<file path="src/rtl/pipelined_control_unit.sv">
// Registered MIPS control decoder: decodes the ID instruction and carries its control
// fields through ID/EX, EX/MEM and MEM/WB, with bubble insertion and a mul/div sequencer.
module pipelined_control_unit #(
  parameter int MULDIV_LAT = 4,
  parameter int CNT_W      = 4
) (
  input  logic        CLK,
  input  logic        RESET,
  input  logic [31:0] INS,
  input  logic        INS_VALID,
  input  logic        Stall,
  input  logic        Flush,
  output logic        Hold_ID,
  output logic [3:0]  EX_ALUC,
  output logic [1:0]  EX_ASEL,
  output logic        EX_BSEL,
  output logic        EX_IMM_ctrl,
  output logic [3:0]  EX_BR,
  output logic        EX_PCmux,
  output logic        EX_MD_start,
  output logic [1:0]  MEM_DMC,
  output logic [2:0]  MEM_Lmode,
  output logic        WB_WBmux,
  output logic        WB_WE,
  output logic [1:0]  WB_RDSEL,
  output logic        MD_busy,
  output logic        ILL_INS
);

  localparam logic [3:0] ALU_ADD = 4'd1, ALU_SUB = 4'd2, ALU_AND = 4'd3, ALU_OR = 4'd4,
                         ALU_XOR = 4'd5, ALU_NOR = 4'd6, ALU_SLT = 4'd7, ALU_SLTU = 4'd8,
                         ALU_SLL = 4'd9, ALU_SRL = 4'd10, ALU_SRA = 4'd11, ALU_LUI = 4'd12,
                         ALU_MUL = 4'd13, ALU_DIV = 4'd14, ALU_MFHL = 4'd15;
  localparam logic [3:0] BR_LTZ = 4'd5, BR_GEZ = 4'd6, BR_J = 4'd7, BR_JR = 4'd8;
  localparam logic [1:0] A_SHAMT = 2'd1, A_PC = 2'd2;
  localparam logic [1:0] RD_RT = 2'd1, RD_RA = 2'd2;
  localparam logic [1:0] DM_READ = 2'd1, DM_WRITE = 2'd2;
  localparam logic [2:0] LM_B = 3'd1, LM_BU = 3'd2, LM_H = 3'd3, LM_HU = 3'd4, LM_W = 3'd5;

  typedef struct packed {
    logic       wbmux;
    logic       we;
    logic [1:0] rdsel;
  } wb_t;

  typedef struct packed {
    logic [1:0] dmc;
    logic [2:0] lmode;
    wb_t        wb;
  } mem_t;

  typedef struct packed {
    logic [3:0] aluc;
    logic [1:0] asel;
    logic       bsel;
    logic       imm;
    logic [3:0] br;
    logic       pcmux;
    logic       md;
    logic       ill;
    mem_t       mem;
  } ctrl_t;

  typedef enum logic {MD_IDLE, MD_BUSY} md_state_t;

  ctrl_t      dec, ex_d, ex_q;
  mem_t       mem_q;
  wb_t        wb_q;
  logic       is_hilo, int_hold, load;
  logic [5:0] op, fn;
  md_state_t  md_state;
  logic [CNT_W-1:0] md_cnt;

  assign op = INS[31:26];
  assign fn = INS[5:0];

  // MFHI/MFLO reuse BSEL to pick HI (1) or LO (0); mul/div use IMM_ctrl as the signed flag.
  always_comb begin
    dec     = '0;
    dec.ill = 1'b1;
    is_hilo = 1'b0;
    if (INS == 32'h0) begin
      dec.ill = 1'b0;
    end else begin
      case (op)
        6'h00: begin
          dec.ill       = 1'b0;
          dec.mem.wb.we = 1'b1;
          case (fn)
            6'h20, 6'h21: dec.aluc = ALU_ADD;
            6'h22, 6'h23: dec.aluc = ALU_SUB;
            6'h24: dec.aluc = ALU_AND;
            6'h25: dec.aluc = ALU_OR;
            6'h26: dec.aluc = ALU_XOR;
            6'h27: dec.aluc = ALU_NOR;
            6'h2A: dec.aluc = ALU_SLT;
            6'h2B: dec.aluc = ALU_SLTU;
            6'h00: begin dec.aluc = ALU_SLL; dec.asel = A_SHAMT; end
            6'h02: begin dec.aluc = ALU_SRL; dec.asel = A_SHAMT; end
            6'h03: begin dec.aluc = ALU_SRA; dec.asel = A_SHAMT; end
            6'h04: dec.aluc = ALU_SLL;
            6'h06: dec.aluc = ALU_SRL;
            6'h07: dec.aluc = ALU_SRA;
            6'h08: begin dec.mem.wb.we = 1'b0; dec.br = BR_JR; dec.pcmux = 1'b1; end
            6'h09: begin
              dec.aluc = ALU_ADD; dec.asel = A_PC; dec.br = BR_JR; dec.pcmux = 1'b1;
            end
            6'h18, 6'h19, 6'h1A, 6'h1B: begin
              dec.mem.wb.we = 1'b0;
              dec.aluc      = fn[1] ? ALU_DIV : ALU_MUL;
              dec.imm       = ~fn[0];
              dec.md        = 1'b1;
              is_hilo       = 1'b1;
            end
            6'h10, 6'h12: begin dec.aluc = ALU_MFHL; dec.bsel = ~fn[1]; is_hilo = 1'b1; end
            default: begin dec.ill = 1'b1; dec.mem.wb.we = 1'b0; end
          endcase
        end
        6'h01: if (INS[20:17] == 4'h0) begin
          dec.ill = 1'b0; dec.aluc = ALU_SUB; dec.imm = 1'b1; dec.pcmux = 1'b1;
          dec.br  = INS[16] ? BR_GEZ : BR_LTZ;
        end
        6'h02: begin dec.ill = 1'b0; dec.br = BR_J; dec.pcmux = 1'b1; end
        6'h03: begin
          dec.ill = 1'b0; dec.br = BR_J; dec.pcmux = 1'b1; dec.aluc = ALU_ADD;
          dec.asel = A_PC; dec.mem.wb.we = 1'b1; dec.mem.wb.rdsel = RD_RA;
        end
        6'h04, 6'h05, 6'h06, 6'h07: begin
          dec.ill = 1'b0; dec.aluc = ALU_SUB; dec.imm = 1'b1; dec.pcmux = 1'b1;
          dec.br  = {2'b00, op[1:0]} + 4'd1;
        end
        6'h08, 6'h09, 6'h0A, 6'h0B: begin
          dec.ill = 1'b0; dec.bsel = 1'b1; dec.imm = 1'b1;
          dec.mem.wb.we = 1'b1; dec.mem.wb.rdsel = RD_RT;
          dec.aluc = op[1] ? (op[0] ? ALU_SLTU : ALU_SLT) : ALU_ADD;
        end
        6'h0C, 6'h0D, 6'h0E, 6'h0F: begin
          dec.ill = 1'b0; dec.bsel = 1'b1;
          dec.mem.wb.we = 1'b1; dec.mem.wb.rdsel = RD_RT;
          case (op[1:0])
            2'd0:    dec.aluc = ALU_AND;
            2'd1:    dec.aluc = ALU_OR;
            2'd2:    dec.aluc = ALU_XOR;
            default: dec.aluc = ALU_LUI;
          endcase
        end
        6'h20, 6'h21, 6'h23, 6'h24, 6'h25: begin
          dec.ill = 1'b0; dec.aluc = ALU_ADD; dec.bsel = 1'b1; dec.imm = 1'b1;
          dec.mem.dmc = DM_READ; dec.mem.wb.wbmux = 1'b1;
          dec.mem.wb.we = 1'b1; dec.mem.wb.rdsel = RD_RT;
          case (op[2:0])
            3'd0:    dec.mem.lmode = LM_B;
            3'd4:    dec.mem.lmode = LM_BU;
            3'd1:    dec.mem.lmode = LM_H;
            3'd5:    dec.mem.lmode = LM_HU;
            default: dec.mem.lmode = LM_W;
          endcase
        end
        6'h28, 6'h29, 6'h2B: begin
          dec.ill = 1'b0; dec.aluc = ALU_ADD; dec.bsel = 1'b1; dec.imm = 1'b1;
          dec.mem.dmc = DM_WRITE;
          case (op[1:0])
            2'd0:    dec.mem.lmode = LM_B;
            2'd1:    dec.mem.lmode = LM_H;
            default: dec.mem.lmode = LM_W;
          endcase
        end
        default: ;
      endcase
    end
  end

  // A flushed instruction never needs to wait on HI/LO; fetch replaces it.
  assign int_hold = MD_busy & is_hilo & INS_VALID & ~Flush;
  assign Hold_ID  = Stall | int_hold;
  assign load     = INS_VALID & ~Stall & ~Flush & ~int_hold;
  assign ex_d     = load ? dec : '0;

  always_ff @(posedge CLK or posedge RESET) begin
    if (RESET) begin
      ex_q  <= '0;
      mem_q <= '0;
      wb_q  <= '0;
    end else begin
      ex_q  <= ex_d;
      mem_q <= ex_q.mem;
      wb_q  <= mem_q.wb;
    end
  end

  always_ff @(posedge CLK or posedge RESET) begin
    if (RESET) begin
      md_state <= MD_IDLE;
      md_cnt   <= '0;
    end else begin
      case (md_state)
        MD_IDLE: if (ex_d.md && MULDIV_LAT > 1) begin
          md_state <= MD_BUSY;
          md_cnt   <= CNT_W'(MULDIV_LAT - 1);
        end
        MD_BUSY: begin
          if (md_cnt == '0) md_state <= MD_IDLE;
          else              md_cnt   <= md_cnt - 1'b1;
        end
        default: md_state <= MD_IDLE;
      endcase
    end
  end

  assign MD_busy     = (md_state == MD_BUSY);
  assign EX_ALUC     = ex_q.aluc;
  assign EX_ASEL     = ex_q.asel;
  assign EX_BSEL     = ex_q.bsel;
  assign EX_IMM_ctrl = ex_q.imm;
  assign EX_BR       = ex_q.br;
  assign EX_PCmux    = ex_q.pcmux;
  assign EX_MD_start = ex_q.md;
  assign ILL_INS     = ex_q.ill;
  assign MEM_DMC     = mem_q.dmc;
  assign MEM_Lmode   = mem_q.lmode;
  assign WB_WBmux    = wb_q.wbmux;
  assign WB_WE       = wb_q.we;
  assign WB_RDSEL    = wb_q.rdsel;

endmodule

</file>
<file path="config.mk">
export PLATFORM = asap7
export DESIGN_NAME = pipelined_control_unit
export DESIGN_NICKNAME = d
export VERILOG_FILES = /design/src/rtl/pipelined_control_unit.sv
export SDC_FILE = /design/constraint.sdc
export NUM_CORES = 1
export LEC_CHECK = 0
export ABC_AREA = 1
export BUFFER_PORTS_ARGS = -buffer_cell BUFx2_ASAP7_75t_R
export CAP_MARGIN = 20
export CORE_MARGIN = 1
export CORE_UTILIZATION = 60
export CORNER = BC
export CTS_CLUSTER_DIAMETER = 30
export DETAILED_ROUTE_END_ITERATION = 12
export PLACE_DENSITY = 0.95
export SLEW_MARGIN = 20
export SYNTH_ARGS = -nofsm -noshare
export SYNTH_HDL_FRONTEND = slang
export SYNTH_SLANG_ARGS = --single-unit
</file>
<file path="constraint.sdc">
# times in ps, capacitances in fF
create_clock -name CLK -period 300 [get_ports CLK]
set_clock_uncertainty 15 [all_clocks]
set_input_delay 30 -clock CLK [delete_from_list [all_inputs] [get_ports CLK]]
set_output_delay 30 -clock CLK [all_outputs]
set_load 1 [all_outputs]
</file>
# Word level (Yosys, flattened, before mapping)

Cells that the tools add are included.

Flip-flop bits (word level): 42
Bits in latches: 0
Bits in writable memories: 0
Memory bits (read-only): 0
Bits of input ports: 37
Logic and storage cells: 165
Memories kept: 0

Add/sub/neg operators: 2
Multiply operators: 0
Div/mod/pow operators: 0
$lt $le $gt $ge: 0
Eq/ne operators: 53
Shifts and indexed selects: 0
Mux-type cells: 42
Bitwise operators: 13
Reduce and logical (&&, ||, !) cells: 32

Operators with widths:

| kind               | count |
|---|---|
| $eq 6x6->1 const B | 18 |
| $eq 6x4->1 const B | 10 |
| $pmux 4 s13        | 1 |
| $eq 6x3->1 const B | 7 |
| $eq 6x5->1 const B | 6 |
| $logic_not 32->1   | 1 |
| $reduce_or 16->1   | 2 |
| $eq 6x2->1 const B | 4 |
| $mux 24            | 1 |
| $pmux 4 s6         | 1 |
| $reduce_or 24->1   | 1 |
| $reduce_or 22->1   | 1 |
| $pmux 5 s4         | 1 |
| $reduce_or 19->1   | 1 |
| $mux 4             | 4 |
| $reduce_or 4->1    | 4 |
| $mux 1             | 14 |
| $mux 14            | 1 |
| $reduce_or 14->1   | 1 |
| $reduce_or 2->1    | 7 |
| $reduce_or 13->1   | 1 |
| $logic_not 6->1    | 2 |
| $pmux 2 s2         | 3 |
| $pmux 3 s4         | 1 |
| other kinds (29)   | 49 |

# Longest topological paths before layout

Gate-level depths: netlist (run 1).

Depth in word-level cells: 13
Depth in mapped cells: 10
Depth with buffers taken out: 9

# Worst setup path before layout (run 1)

No wires, ideal clock.

Path kind: register to register
From: register md_state, in the netlist MD_busy
To: register ex_q[4] (netlist bit)
Setup time: 14.9 ps
Data arrival time: 180.8 ps
Data required time: 270.1 ps
Slack: 89.3 ps
Stages on the path, launching flop included: 9
Buffers on the path: 1
Clock period less this slack: 210.7 ps
Cell sequence: DFFASRHQNx1 INVx2 NAND2x1 INVx1 NAND2x2 OAI21x1 NOR2x2 BUFx6f AND4x2

RTL lines:

| item                     | RTL line | text |
|---|---|---|
| start: declaration       | 71       | `md_state_t md_state;` |
| start signal: assignment | 193      | `md_state <= MD_IDLE;` |
| start signal: assignment | 198      | `md_state <= MD_BUSY;` |
| start signal: assignment | 202      | `if (md_cnt == '0) md_state <= MD_IDLE;` |
| end signal: assignment   | 181      | `ex_q <= '0;` |
| end signal: assignment   | 185      | `ex_q <= ex_d;` |
| end: declaration         | 66       | `ctrl_t dec, ex_d, ex_q;` |

# Final worst setup path (run 1)

From: register md_state, in the netlist MD_busy
To: output port Hold_ID

Longest elaborated chain between the ends: 4

Ends and longest elaborated chain:

| item                     | RTL line | text |
|---|---|---|
| $and 1x1->1 (3 in a row) | 174      | `assign int_hold = MD_busy & is_hilo & INS_VALID & ~Flush;` |
| $or 1x1->1               | 175      | `assign Hold_ID = Stall \| int_hold;` |
| end: declaration         | 13       | `output logic Hold_ID,` |

No other way between the ends.

==> results of run 1 <==
metal layers:
metal	up-vias	global-route usage, %
M7	-	0
M6	0	0
M5	0	3.59
M4	33	2.76
M3	164	19.7
M2	1431	17.5
M1	1127	-
worst reg2reg max path: stages (launching register included):
cell and delay [ps]:
DFFASRHQNx1 60, INVx2 17, NAND2x1 18, INVx1 12, NAND2x2 11, OAI21x1 18
NOR2x2 29, INVx1 29, AOI21x1 16
logic make-up (layout without fill, tap and decap cells):
group,Yosys count,in the layout,share of synthesized area [%]
AO/OA/AOI/OAI,46,46,12.7
buffers and inverters,95,152,12.4
flip-flops,40,40,38.1
other,1,40,0.110
AND/OR/NAND/NOR,142,142,36.8
area by class of cell:
type / count / area share, %
Tap cell: 58 / 3.57
Tie cell: 40 / 3.69
Multi-Input combinational cell: 188 / 41.6
Sequential cell: 40 / 32.0
Clock buffer: 7 / 1.41
Timing Repair Buffer: 68 / 10.5
Inverter: 76 / 7.14
Clock inverter: 1 / 0.154
flip-flops by register name (all words and copies together), names as in the netlist:
name and count:
EX_MD_start 1, MD_busy 1, ex_q 8, EX_ASEL 2
MEM_Lmode 3, ILL_INS 1, WB_WE 1, mem_q 3
EX_BR 4, MEM_DMC 2, md_cnt 4, WB_RDSEL 2
EX_BSEL 1, EX_ALUC 4, WB_WBmux 1, EX_IMM_ctrl 1
EX_PCmux 1
how the worst max path moves through the flow:
stage                  to  slack, ps  cells past startpoint
2_1_floorplan     ex_q[4]         89                      8
3_3_place_gp   EX_ALUC[1]         61                      9
3_5_place_dp      ILL_INS         57                      9
4_1_cts           Hold_ID         59                      6
5_1_grt           Hold_ID         51                      6
6_report          Hold_ID         60                      6
through the flow:
| step | instances | setup WS (ps) | utilization [%] |
|---|---|---|---|
| 2_1_floorplan | 363 | 89.3 | - |
| 5_1_grt | 478 | 50.6 | 74.7 |
| 6_report | 478 | 60.3 | 74.7 |
| 3_3_place_gp | 465 | 61.0 | 73.0 |
| 4_1_cts | 477 | 59.4 | 74.6 |
| 3_5_place_dp | 465 | 56.8 | 73.0 |
cell usage in the layout (no fill, tap or decap), drive strengths merged:
cell type	netlist	layout
TIEHI	1	40
OR3	1	1
INV	76	77
AO21	14	14
AOI211	2	2
NOR3	3	3
AND2	18	18
NAND3	16	16
AND4	2	2
OR2	1	1
AOI22	2	2
AO32	1	1
AOI21	13	13
BUF	19	75
OR4	5	5
OA21	6	6
AND3	18	18
OAI21	8	8
DFFASRHQN	40	40
NAND2	32	32
NOR2	46	46
Yosys cell counts, types with 3 or more instances:
master and instances:
NAND3x1 15, AND2x2 18, OA21x2 6, INVx1 74
OAI21x1 8, AO21x1 14, OR4x1 5, AOI21x1 13
NOR2x2 5, BUFx2 16, AND3x1 18, NOR2x1 41
DFFASRHQNx1 40, NAND2x1 29, NAND2x2 3
report_power, final:
part | total (mW) | switching (mW) | internal, mW
clock network | 0.114 | 0.0627 | 0.0510
registers | 0.119 | 0.00268 | 0.117
logic | 0.0837 | 0.0538 | 0.0299
==> metrics, run 1 <==
CTS tree=done; Total GRT Usage=8.97%; H-tree depth=2; share of post-route cells with drive strength above 1=27.1%; Post-Route Setup TNS=0 ps; Worst Hold Path Cells=4; Mean Syn Cell Area=0.123 sq um; final RePlAce weighted congestion=0.584; Worst R2R Setup Slack=63 ps; Avg WL per Cell=1.44 um; type of the worst setup path=reg2out; I/O pin total=63; DRT iter0 DRCs=65; post-synthesis cell type count=30; Maximum Capacitance Violations=0; nets@finish=456; Max Slew Vio Count=0; wl on M2=201 um; WL final=688 um; Critical path buffers and inverters=3; post-cts sizing count=0; IO Port Bufs=62; DR top layer=M5; period utilisation layout=79.9%; Finished Cell Area=47.4 sq um; number of hold buffers added after cts=4; Synth Cell Area=39.8 sq um; final total power=317 uW; # fillers=350; HP Start=Stall; slowest stage delay, CP=60 ps; num rows=29; ANT cells=0; critical-path cell list=INVx2 -> NAND2x1 -> INVx1 -> NAND2x2 -> OAI21x1 -> BUFx2; Die Ht=10.1 um; RR Endpoint=ILL_INS; Fin Hold WS=3.36 ps; Clock Path Buffers=2; Synth Register Bits=40; area of the multi-input gates=19.7 sq um; critical path fanouts, max=5; Worst Setup Start Kind=flop; Starting Density=62.8%; Worst Setup End Kind=primary output; Register-to-Register Path Depth=8; routed wl M3=364 um; Lkg Pwr=23.3 nW; Setup Buffers After CTS=0; DR DRC count=0; delay-heaviest family, CP=flip-flops; post-DR vias/cell=5.76; post-route minimum period=240 ps; Post-synth top flop=DFFASRHQNx1; final hold violations=0; first-pass GRT wire length=1180 um; CTS buffer count=5; Routed Antenna Nets=0; clock insertion delay at the later pin of the skew report=38 ps; async set-reset flop share out of synthesis=100%; via count=2755; vias in the first global route=2837; worst hold path class=in2reg; start of the worst register-to-register path=MD_busy; Pwr Density=6680 nW/um^2; FF+latch area=15.2 sq um; Critical-path top delay cell=DFFASRHQNx1; Die Footprint=103 sq um; RSZ-0062 raised after global routing=false; result of the run=finished clean; area grow syn2layout=19.0%; Die Wd=10.1 um; Synth area leader=DFFASRHQNx1; Yosys Warn Count=1; TritonRoute pass-1 iters=3; worst path arrival time=195 ps; Setup Viol. Count Final=0; Crit path required time=255 ps; max_slew headroom=77.2%; register area share after synthesis=38.1%; CTS Sinks=40; share of the synthesized area in the top cell type=38.1%; worst slew pin tran=72.8 ps; ranking of synthesized cells by area=DFFASRHQNx1 38%, NOR2x1 9.0%, INVx1 8.1%; total grt overflow=0; dpl hpwl=607 um; fmax=4170 MHz; beginning of the critical path=MD_busy; Hold Path End=ex_q[0]; largest net degree at the start of global routing=37; DP Area=46.3 sq um; WL M4=84 um; Cells after Synth=324; CTS root buf=BUFx2; Peak supply drop=2450 uV; core area=63.4 sq um; clock-pin transition on the worst setup and hold timing paths=25 ps
No activity file was read; power rests on OpenSTA's default activity.
==> run 2, diff against run 1 <==
--- a/config.mk
+++ b/config.mk
@@ -9,11 +9,11 @@
 export BUFFER_PORTS_ARGS = -buffer_cell BUFx2_ASAP7_75t_R
 export CAP_MARGIN = 20
 export CORE_MARGIN = 1
-export CORE_UTILIZATION = 60
+export CORE_UTILIZATION = 51
 export CORNER = BC
 export CTS_CLUSTER_DIAMETER = 30
 export DETAILED_ROUTE_END_ITERATION = 12
-export PLACE_DENSITY = 0.95
+export PLACE_DENSITY = 0.87
 export SLEW_MARGIN = 20
 export SYNTH_ARGS = -nofsm -noshare
 export SYNTH_HDL_FRONTEND = slang
==> constraint.sdc (replaced) <==
# times in ps, capacitances in fF
create_clock -name CLK -period 200 [get_ports CLK]
set_clock_uncertainty 15 [all_clocks]
set_input_delay 20 -clock CLK [delete_from_list [all_inputs] [get_ports CLK]]
set_output_delay 20 -clock CLK [all_outputs]
set_load 1 [all_outputs]
==> run 2 against run 1 <==
The run now ends with setup timing unresolved. Wire length increased by 1.2%. Sequential power increased by 50%. Non-clock buffer count increased by 30. Register-to-register slack got worse by 63 ps. Worst setup slack got worse by 65 ps. Critical endpoint unchanged.
==> metrics, run 2 (synthesis gave the netlist of run 1 again) <==
Avg WL per Cell=1.35 um (was 1.44 um); critical-path cell list=INVx2 -> NAND2x1 -> INVx1 -> NAND2x2 -> OAI21x1 -> BUFx3 -> BUFx3 (was INVx2 -> NAND2x1 -> INVx1 -> NAND2x2 -> OAI21x1 -> BUFx2); Worst R2R Setup Slack=-0.1 ps (was 63 ps); Total GRT Usage=7.50% (was 8.97%); Die Ht=10.8 um (was 10.1 um); slowest stage delay, CP=51 ps (was 60 ps); critical path fanouts, max=2 (was 5); DRT iter0 DRCs=52 (was 65); Top cell by count, worst path=BUFx3; CTS tree=done (unchanged); max_slew headroom=70.4% (was 77.2%); Setup Viol. Count Final=2 (was 0); share of post-route cells with drive strength above 1=32.2% (was 27.1%); DR DRC count=0 (unchanged); beginning of the critical path=MD_busy (unchanged); WL final=696 um (was 688 um); start of the worst register-to-register path=MD_busy (unchanged); failing checks=setup timing; core area=76.0 sq um (was 63.4 sq um); max FFs per register=8 (unchanged); most common cell after layout, fill and taps aside=BUFx2 (was INVx1); clock-pin transition on the worst setup and hold timing paths=28 ps (was 25 ps); Final Util=66.0% (was 74.7%); post-route minimum period=204 ps; Maximum Capacitance Violations=0 (unchanged); nets@finish=486 (was 456); HP Start=INS[5] (was Stall); Max Slew Vio Count=0 (unchanged); TritonRoute pass-1 iters=3 (unchanged); area grow syn2layout=26.0% (was 19.0%); vias in the first global route=2762 (was 2837); final hold violations=0 (unchanged); final RePlAce weighted congestion=0.550 (was 0.584); via count=2857 (was 2755); Crit path required time=165 ps (was 255 ps); Die Footprint=117 sq um (was 103 sq um); largest net degree at the start of global routing=41 (was 37); total grt overflow=0 (unchanged); H-tree depth=2 (unchanged); worst slew pin tran=94.9 ps (was 72.8 ps); Clock Path Buffers=2 (unchanged); ANT cells=0 (unchanged); worst hold path class=in2reg (unchanged); Register-to-Register Path Depth=9 (was 8); result of the run=finished with violations (was finished clean); Fin Hold WS=3.15 ps (was 3.36 ps); Worst Setup End Kind=primary output (unchanged); Lkg Pwr=25.9 nW (was 23.3 nW); RSZ-0062 raised after global routing=true (was false); final total power=492 uW (was 317 uW); fmax=4890 MHz; Hold Path End=EX_BR[3] (was ex_q[0]); Critical path buffers and inverters=4 (was 3); worst path arrival time=169 ps (was 195 ps); first-pass GRT wire length=1200 um (was 1180 um); delay-heaviest family, CP=flip-flops (unchanged); most frequent cells in the layout=78 x BUFx2, 73 x INVx1, 41 x NOR2x1, 40 x DFFASRHQNx1, 40 x TIEHIx1 (was 74 x INVx1, 73 x BUFx2, 41 x NOR2x1, 40 x DFFASRHQNx1, 40 x TIEHIx1); Starting Density=52.4% (was 62.8%); dpl hpwl=605 um (was 607 um); Routed Antenna Nets=0 (unchanged); min setup slack post-route=-4.33 ps (was 60.3 ps); type of the worst setup path=reg2out (unchanged); Worst Setup Start Kind=flop (unchanged); IO Port Bufs=62 (unchanged); I/O pin total=63 (unchanged); Critical-path top delay cell=DFFASRHQNx1 (unchanged); post-DR vias/cell=5.56 (was 5.76); Peak supply drop=3200 uV (was 2450 uV); period utilisation layout=102%; CTS Sinks=40 (unchanged); Die Wd=10.8 um (was 10.1 um); CTS buffer count=5 (unchanged); RR Endpoint=ex_q[8] (was ILL_INS); final std cells w/o fill=514 (was 478); clock insertion delay at the later pin of the skew report=40 ps (was 38 ps); Most flops, register=ex_q (unchanged); Pwr Density=9810 nW/um^2 (was 6680 nW/um^2); Worst Hold Path Cells=4 (unchanged); num rows=32 (was 29); Placed Cells=487 (was 465); CTS root buf=BUFx2 (unchanged)
==> run 2: how the worst max path moves through the flow <==
stage,end,slack [ps],cells past startpoint
floorplan,ex_q[4],-8,8
global placement,EX_ALUC[1],4,9
detailed placement,ILL_INS,-0.9,9
CTS,Hold_ID,-6,7
global route,Hold_ID,-9,7
finish,Hold_ID,-4,7
==> run 2: routing by layer <==
layer	share of wire, %	vias up	GRT usage (%)	wire [um]
M1	-	1188	-	-
M2	34	1468	15.1	234
M3	53	164	16.2	369
M4	8.8	37	2.01	61
M5	4.5	0	3.16	31
M6	0	0	0	0
M7	0	-	0	0
==> run 2: where the power goes <==
group	switching (mW)	internal, mW	leakage, nW
combinational	0.0833	0.0543	21.4
sequential	0.00420	0.175	4.02
clock	0.102	0.0738	0.560
==> run 2: area by class of cell <==
cell class | instances | area [sq um]
clock buffer | 6 | 0.598
clock inverter | 2 | 0.160
fill | 396 | 25.9
inverter | 76 | 3.40
multi-input combinational | 188 | 19.7
sequential | 40 | 15.2
tap | 64 | 1.87
tie | 40 | 1.75
timing repair buffer | 98 | 7.57
==> run 2: what timing repair did <==
item,in CTS,in global routing
endpoints found under the setup margin,1,18
hold endpoints to repair,52,1
gates resized for setup,2,0
pin swaps,5,2
hold buffers,11,1
setup buffers,3,4
==> run 2: tightest hold or removal path: stages <==
cell	delay, ps
BUFx2	12
OR4x1	15
OR2x2	16
NOR2x1	8
==> run 2: stage by stage <==
stage	instance area (sq um)	setup TNS, ps	worst slack (ps)
floorplan	41.5	-22.2	-7.55
global placement	47.9	0	3.56
detailed placement	47.9	-1.29	-0.894
CTS	49.8	-13.9	-5.87
global route	50.2	-33.1	-9.40
finish	50.2	-4.44	-4.33
==> run 3, diff against run 2 <==
--- a/config.mk
+++ b/config.mk
@@ -5,15 +5,14 @@
 export SDC_FILE = /design/constraint.sdc
 export NUM_CORES = 1
 export LEC_CHECK = 0
-export ABC_AREA = 1
 export BUFFER_PORTS_ARGS = -buffer_cell BUFx2_ASAP7_75t_R
 export CAP_MARGIN = 20
 export CORE_MARGIN = 1
-export CORE_UTILIZATION = 51
+export CORE_UTILIZATION = 50
 export CORNER = BC
 export CTS_CLUSTER_DIAMETER = 30
 export DETAILED_ROUTE_END_ITERATION = 12
-export PLACE_DENSITY = 0.87
+export PLACE_DENSITY = 0.86
 export SLEW_MARGIN = 20
 export SYNTH_ARGS = -nofsm -noshare
 export SYNTH_HDL_FRONTEND = slang
==> run 3 against run 2 <==
Non-clock buffer count decreased by 6. Highest routed layer unchanged. Largest power group unchanged. Synthesized cell count fell by 8.0%. The flow finishes with violations (hold timing). Cell area fell by 6.7%. Largest cell class unchanged. Via count up 3.6%.
==> metrics, run 3 <==
Final Util=64.7% (was 66.0%); final RePlAce weighted congestion=0.504 (was 0.550); nets@finish=444 (was 486); beginning of the critical path=MD_busy (unchanged); H-tree depth=2 (unchanged); type of the worst setup path=reg2reg (was reg2out); Routed Antenna Nets=0 (unchanged); final hold violations=3 (was 0); fmax=5010 MHz (was 4890 MHz); count leader, synth=INVx1 (unchanged); CTS tree=done (unchanged); Die Footprint=114 sq um (was 117 sq um); failing checks=hold timing (was setup timing); DRT iter0 DRCs=103 (was 52); Starting Density=51.9% (was 52.4%); I/O pin total=63 (unchanged); CTS Sinks=40 (unchanged); async set-reset flop share out of synthesis=100% (unchanged); ANT cells=0 (unchanged); max_slew headroom=70.7% (was 70.4%); IO Port Bufs=62 (unchanged); total grt overflow=0 (unchanged); Fin Hold WS=-1.10 ps (was 3.15 ps); Peak supply drop=2410 uV (was 3200 uV); core area=72.3 sq um (was 76.0 sq um); Yosys Warn Count=1 (unchanged); final total power=509 uW (was 492 uW); wl on M2=249 um (was 234 um); Mean Syn Cell Area=0.126 sq um (was 0.123 sq um); synth cell count leaders=56 x INVx1, 40 x DFFASRHQNx1, 28 x BUFx2 (was 74 x INVx1, 41 x NOR2x1, 40 x DFFASRHQNx1); CTS buffer count=5 (unchanged); share of post-route cells with drive strength above 1=38.2% (was 32.2%); Die Wd=10.7 um (was 10.8 um); TritonRoute pass-1 iters=4 (was 3); post-synthesis cell type count=32 (was 30); Die Ht=10.7 um (was 10.8 um); max FFs per register=8 (unchanged); Clock Path Buffers=2 (unchanged); most common cell after layout, fill and taps aside=BUFx2 (unchanged); clock insertion delay at the later pin of the skew report=38 ps (was 40 ps); result of the run=finished with violations (unchanged); DR DRC count=0 (unchanged); WL M4=77 um (was 61 um); Synth area leader=DFFASRHQNx1 (unchanged); Setup Viol. Count Final=0 (was 2); area grow syn2layout=24.7% (was 26.0%); RR Endpoint=EX_ASEL[0] (was ex_q[8]); Total GRT Usage=7.97% (was 7.50%); post-DR vias/cell=6.30 (was 5.56); Lkg Pwr=23.6 nW (was 25.9 nW); CTS root buf=BUFx2 (unchanged); Cells after Synth=298 (was 324); Synth Cell Area=37.6 sq um (was 39.8 sq um); via count=2959 (was 2857); Worst R2R Setup Slack=0.6 ps (was -0.1 ps); Most flops, register=ex_q (unchanged); share of the synthesized area in the top cell type=40.4% (was 38.1%); clock-pin transition on the worst setup and hold timing paths=26 ps (was 28 ps); Synth Register Bits=40 (unchanged); ranking of synthesized cells by area=DFFASRHQNx1 40%, INVx1 6.5%, BUFx2 5.4% (was DFFASRHQNx1 38%, NOR2x1 9.0%, INVx1 8.1%); Maximum Capacitance Violations=0 (unchanged); critical path fanouts, max=7 (was 2); worst path arrival time=210 ps (was 169 ps); period utilisation layout=99.7% (was 102%); Register-to-Register Path Depth=6 (was 9); Pwr Density=10900 nW/um^2 (was 9810 nW/um^2); worst slew pin tran=93.8 ps (was 94.9 ps); Max Slew Vio Count=0 (unchanged); RSZ-0062 raised after global routing=true (unchanged); first-pass GRT wire length=1200 um (about the same); post-route minimum period=199 ps (was 204 ps); WL final=717 um (was 696 um); Worst Setup Start Kind=flop (unchanged); num rows=31 (was 32); register area share after synthesis=40.4% (was 38.1%); Avg WL per Cell=1.53 um (was 1.35 um); Post-synth top flop=DFFASRHQNx1 (unchanged); routed wl M3=368 um (was 369 um); dpl hpwl=569 um (was 605 um); end point of the critical path=EX_ASEL[0] (was Hold_ID); largest net degree at the start of global routing=41 (unchanged); Worst Setup End Kind=flop (was primary output); worst hold path class=in2async (was in2reg); Crit path required time=210 ps (was 165 ps); vias in the first global route=2754 (was 2762); start of the worst register-to-register path=MD_busy (unchanged); most frequent cells in the layout=75 x BUFx2, 56 x INVx1, 40 x DFFASRHQNx1, 40 x TIEHIx1, 20 x BUFx3 (was 78 x BUFx2, 73 x INVx1, 41 x NOR2x1, 40 x DFFASRHQNx1, 40 x TIEHIx1)
==> run 3: cell types whose count changed in the layout (fill, tap and decap cells not counted), sizes merged, moves of 6 or more <==
cell | previous run | this run
AND3 | 18 | 12
AND4 | 2 | 10
AOI21 | 13 | 4
BUF | 104 | 98
INV | 78 | 58
NAND2 | 32 | 14
NAND3 | 16 | 1
NOR2 | 46 | 12
OA21 | 6 | 17
OA211 | 0 | 9
OR3 | 1 | 15
OR4 | 5 | 11
==> run 3: through the flow <==
stage	worst slack, ps	TNS (ps)	std cells	instance area (sq um)	hold slack (ps)
after CTS	1.32	0	468	46.6	0.0670
final	0.556	0	470	46.8	-1.10
after detailed placement	-1.31	-1.31	450	45.1	16.1
after global routing	-2.97	-3.38	470	46.8	2.23
after floorplan	20.8	0	337	39.3	15.8
after global placement	1.90	0	450	45.1	16.1
==> run 3: kinds of logic (layout without fill, tap and decap cells) <==
logic type	count (synthesis)	count (layout)	share of synthesized area [%]
other	1	40	0.116
flip-flops	40	40	40.4
XOR/XNOR	2	2	0.854
AO/OA/AOI/OAI	64	64	19.7
buffers and inverters	85	156	12.2
AND/OR/NAND/NOR	106	106	26.8
==> run 3: metal layers <==
metal / share of wire [%] / vias up / GRT usage, %
M1: - / 1172 / -
M2: 35 / 1589 / 17.6
M3: 51 / 171 / 16.5
M4: 11 / 27 / 2.52
M5: 2.9 / 0 / 2.21
M6: 0 / 0 / 0
M7: 0 / - / 0
==> run 3: worst max-delay path, cell delays in order, from the launching register on <==
cell	delay, ps
DFFASRHQNx1	49
OR3x1	17
BUFx3	13
BUFx3	12
OA31x2	27
AND2x2	21
AND5x1	30
==> run 3: layout make-up <==
cell class,instances,area (sq um)
Tie cell,40,1.75
Timing Repair Buffer,92,7.12
Sequential cell,40,15.2
Multi-Input combinational cell,172,17.8
Tap cell,62,1.81
Clock inverter,2,0.160
Inverter,56,2.45
Fill cell,427,25.5
Clock buffer,6,0.598
==> run 3: worst min-delay path by stage <==
stage                        from      endpoint  slack, ps  cells past startpoint
after floorplan           ex_q[3]    MEM_DMC[0]         16                      1
after CTS                 INS[16]      EX_BR[0]       0.07                      4
final                       RESET   WB_RDSEL[0]         -1                      4
after global routing        RESET   WB_RDSEL[0]          2                      4
after global placement    ex_q[0]      mem_q[0]         16                      1
after detailed placement  ex_q[5]  MEM_Lmode[1]         16                      1
==> run 3: timing repair <==
action | 4_1_cts | 5_1_grt
setup buffers | 2 | 1
endpoints found under the hold margin | 48 | 1
endpoints found under the setup margin | 1 | 1
pin swaps | 2 | 1
hold buffers | 8 | 1
gates resized for setup | 0 | 2
==> run 3: report_power, final <==
part	switching, mW	leakage, nW	internal, mW
Sequential	0.00677	4.03	0.180
Clock	0.100	0.560	0.0738
Combinational	0.0817	19.1	0.0670
Total	0.189	23.6	0.320
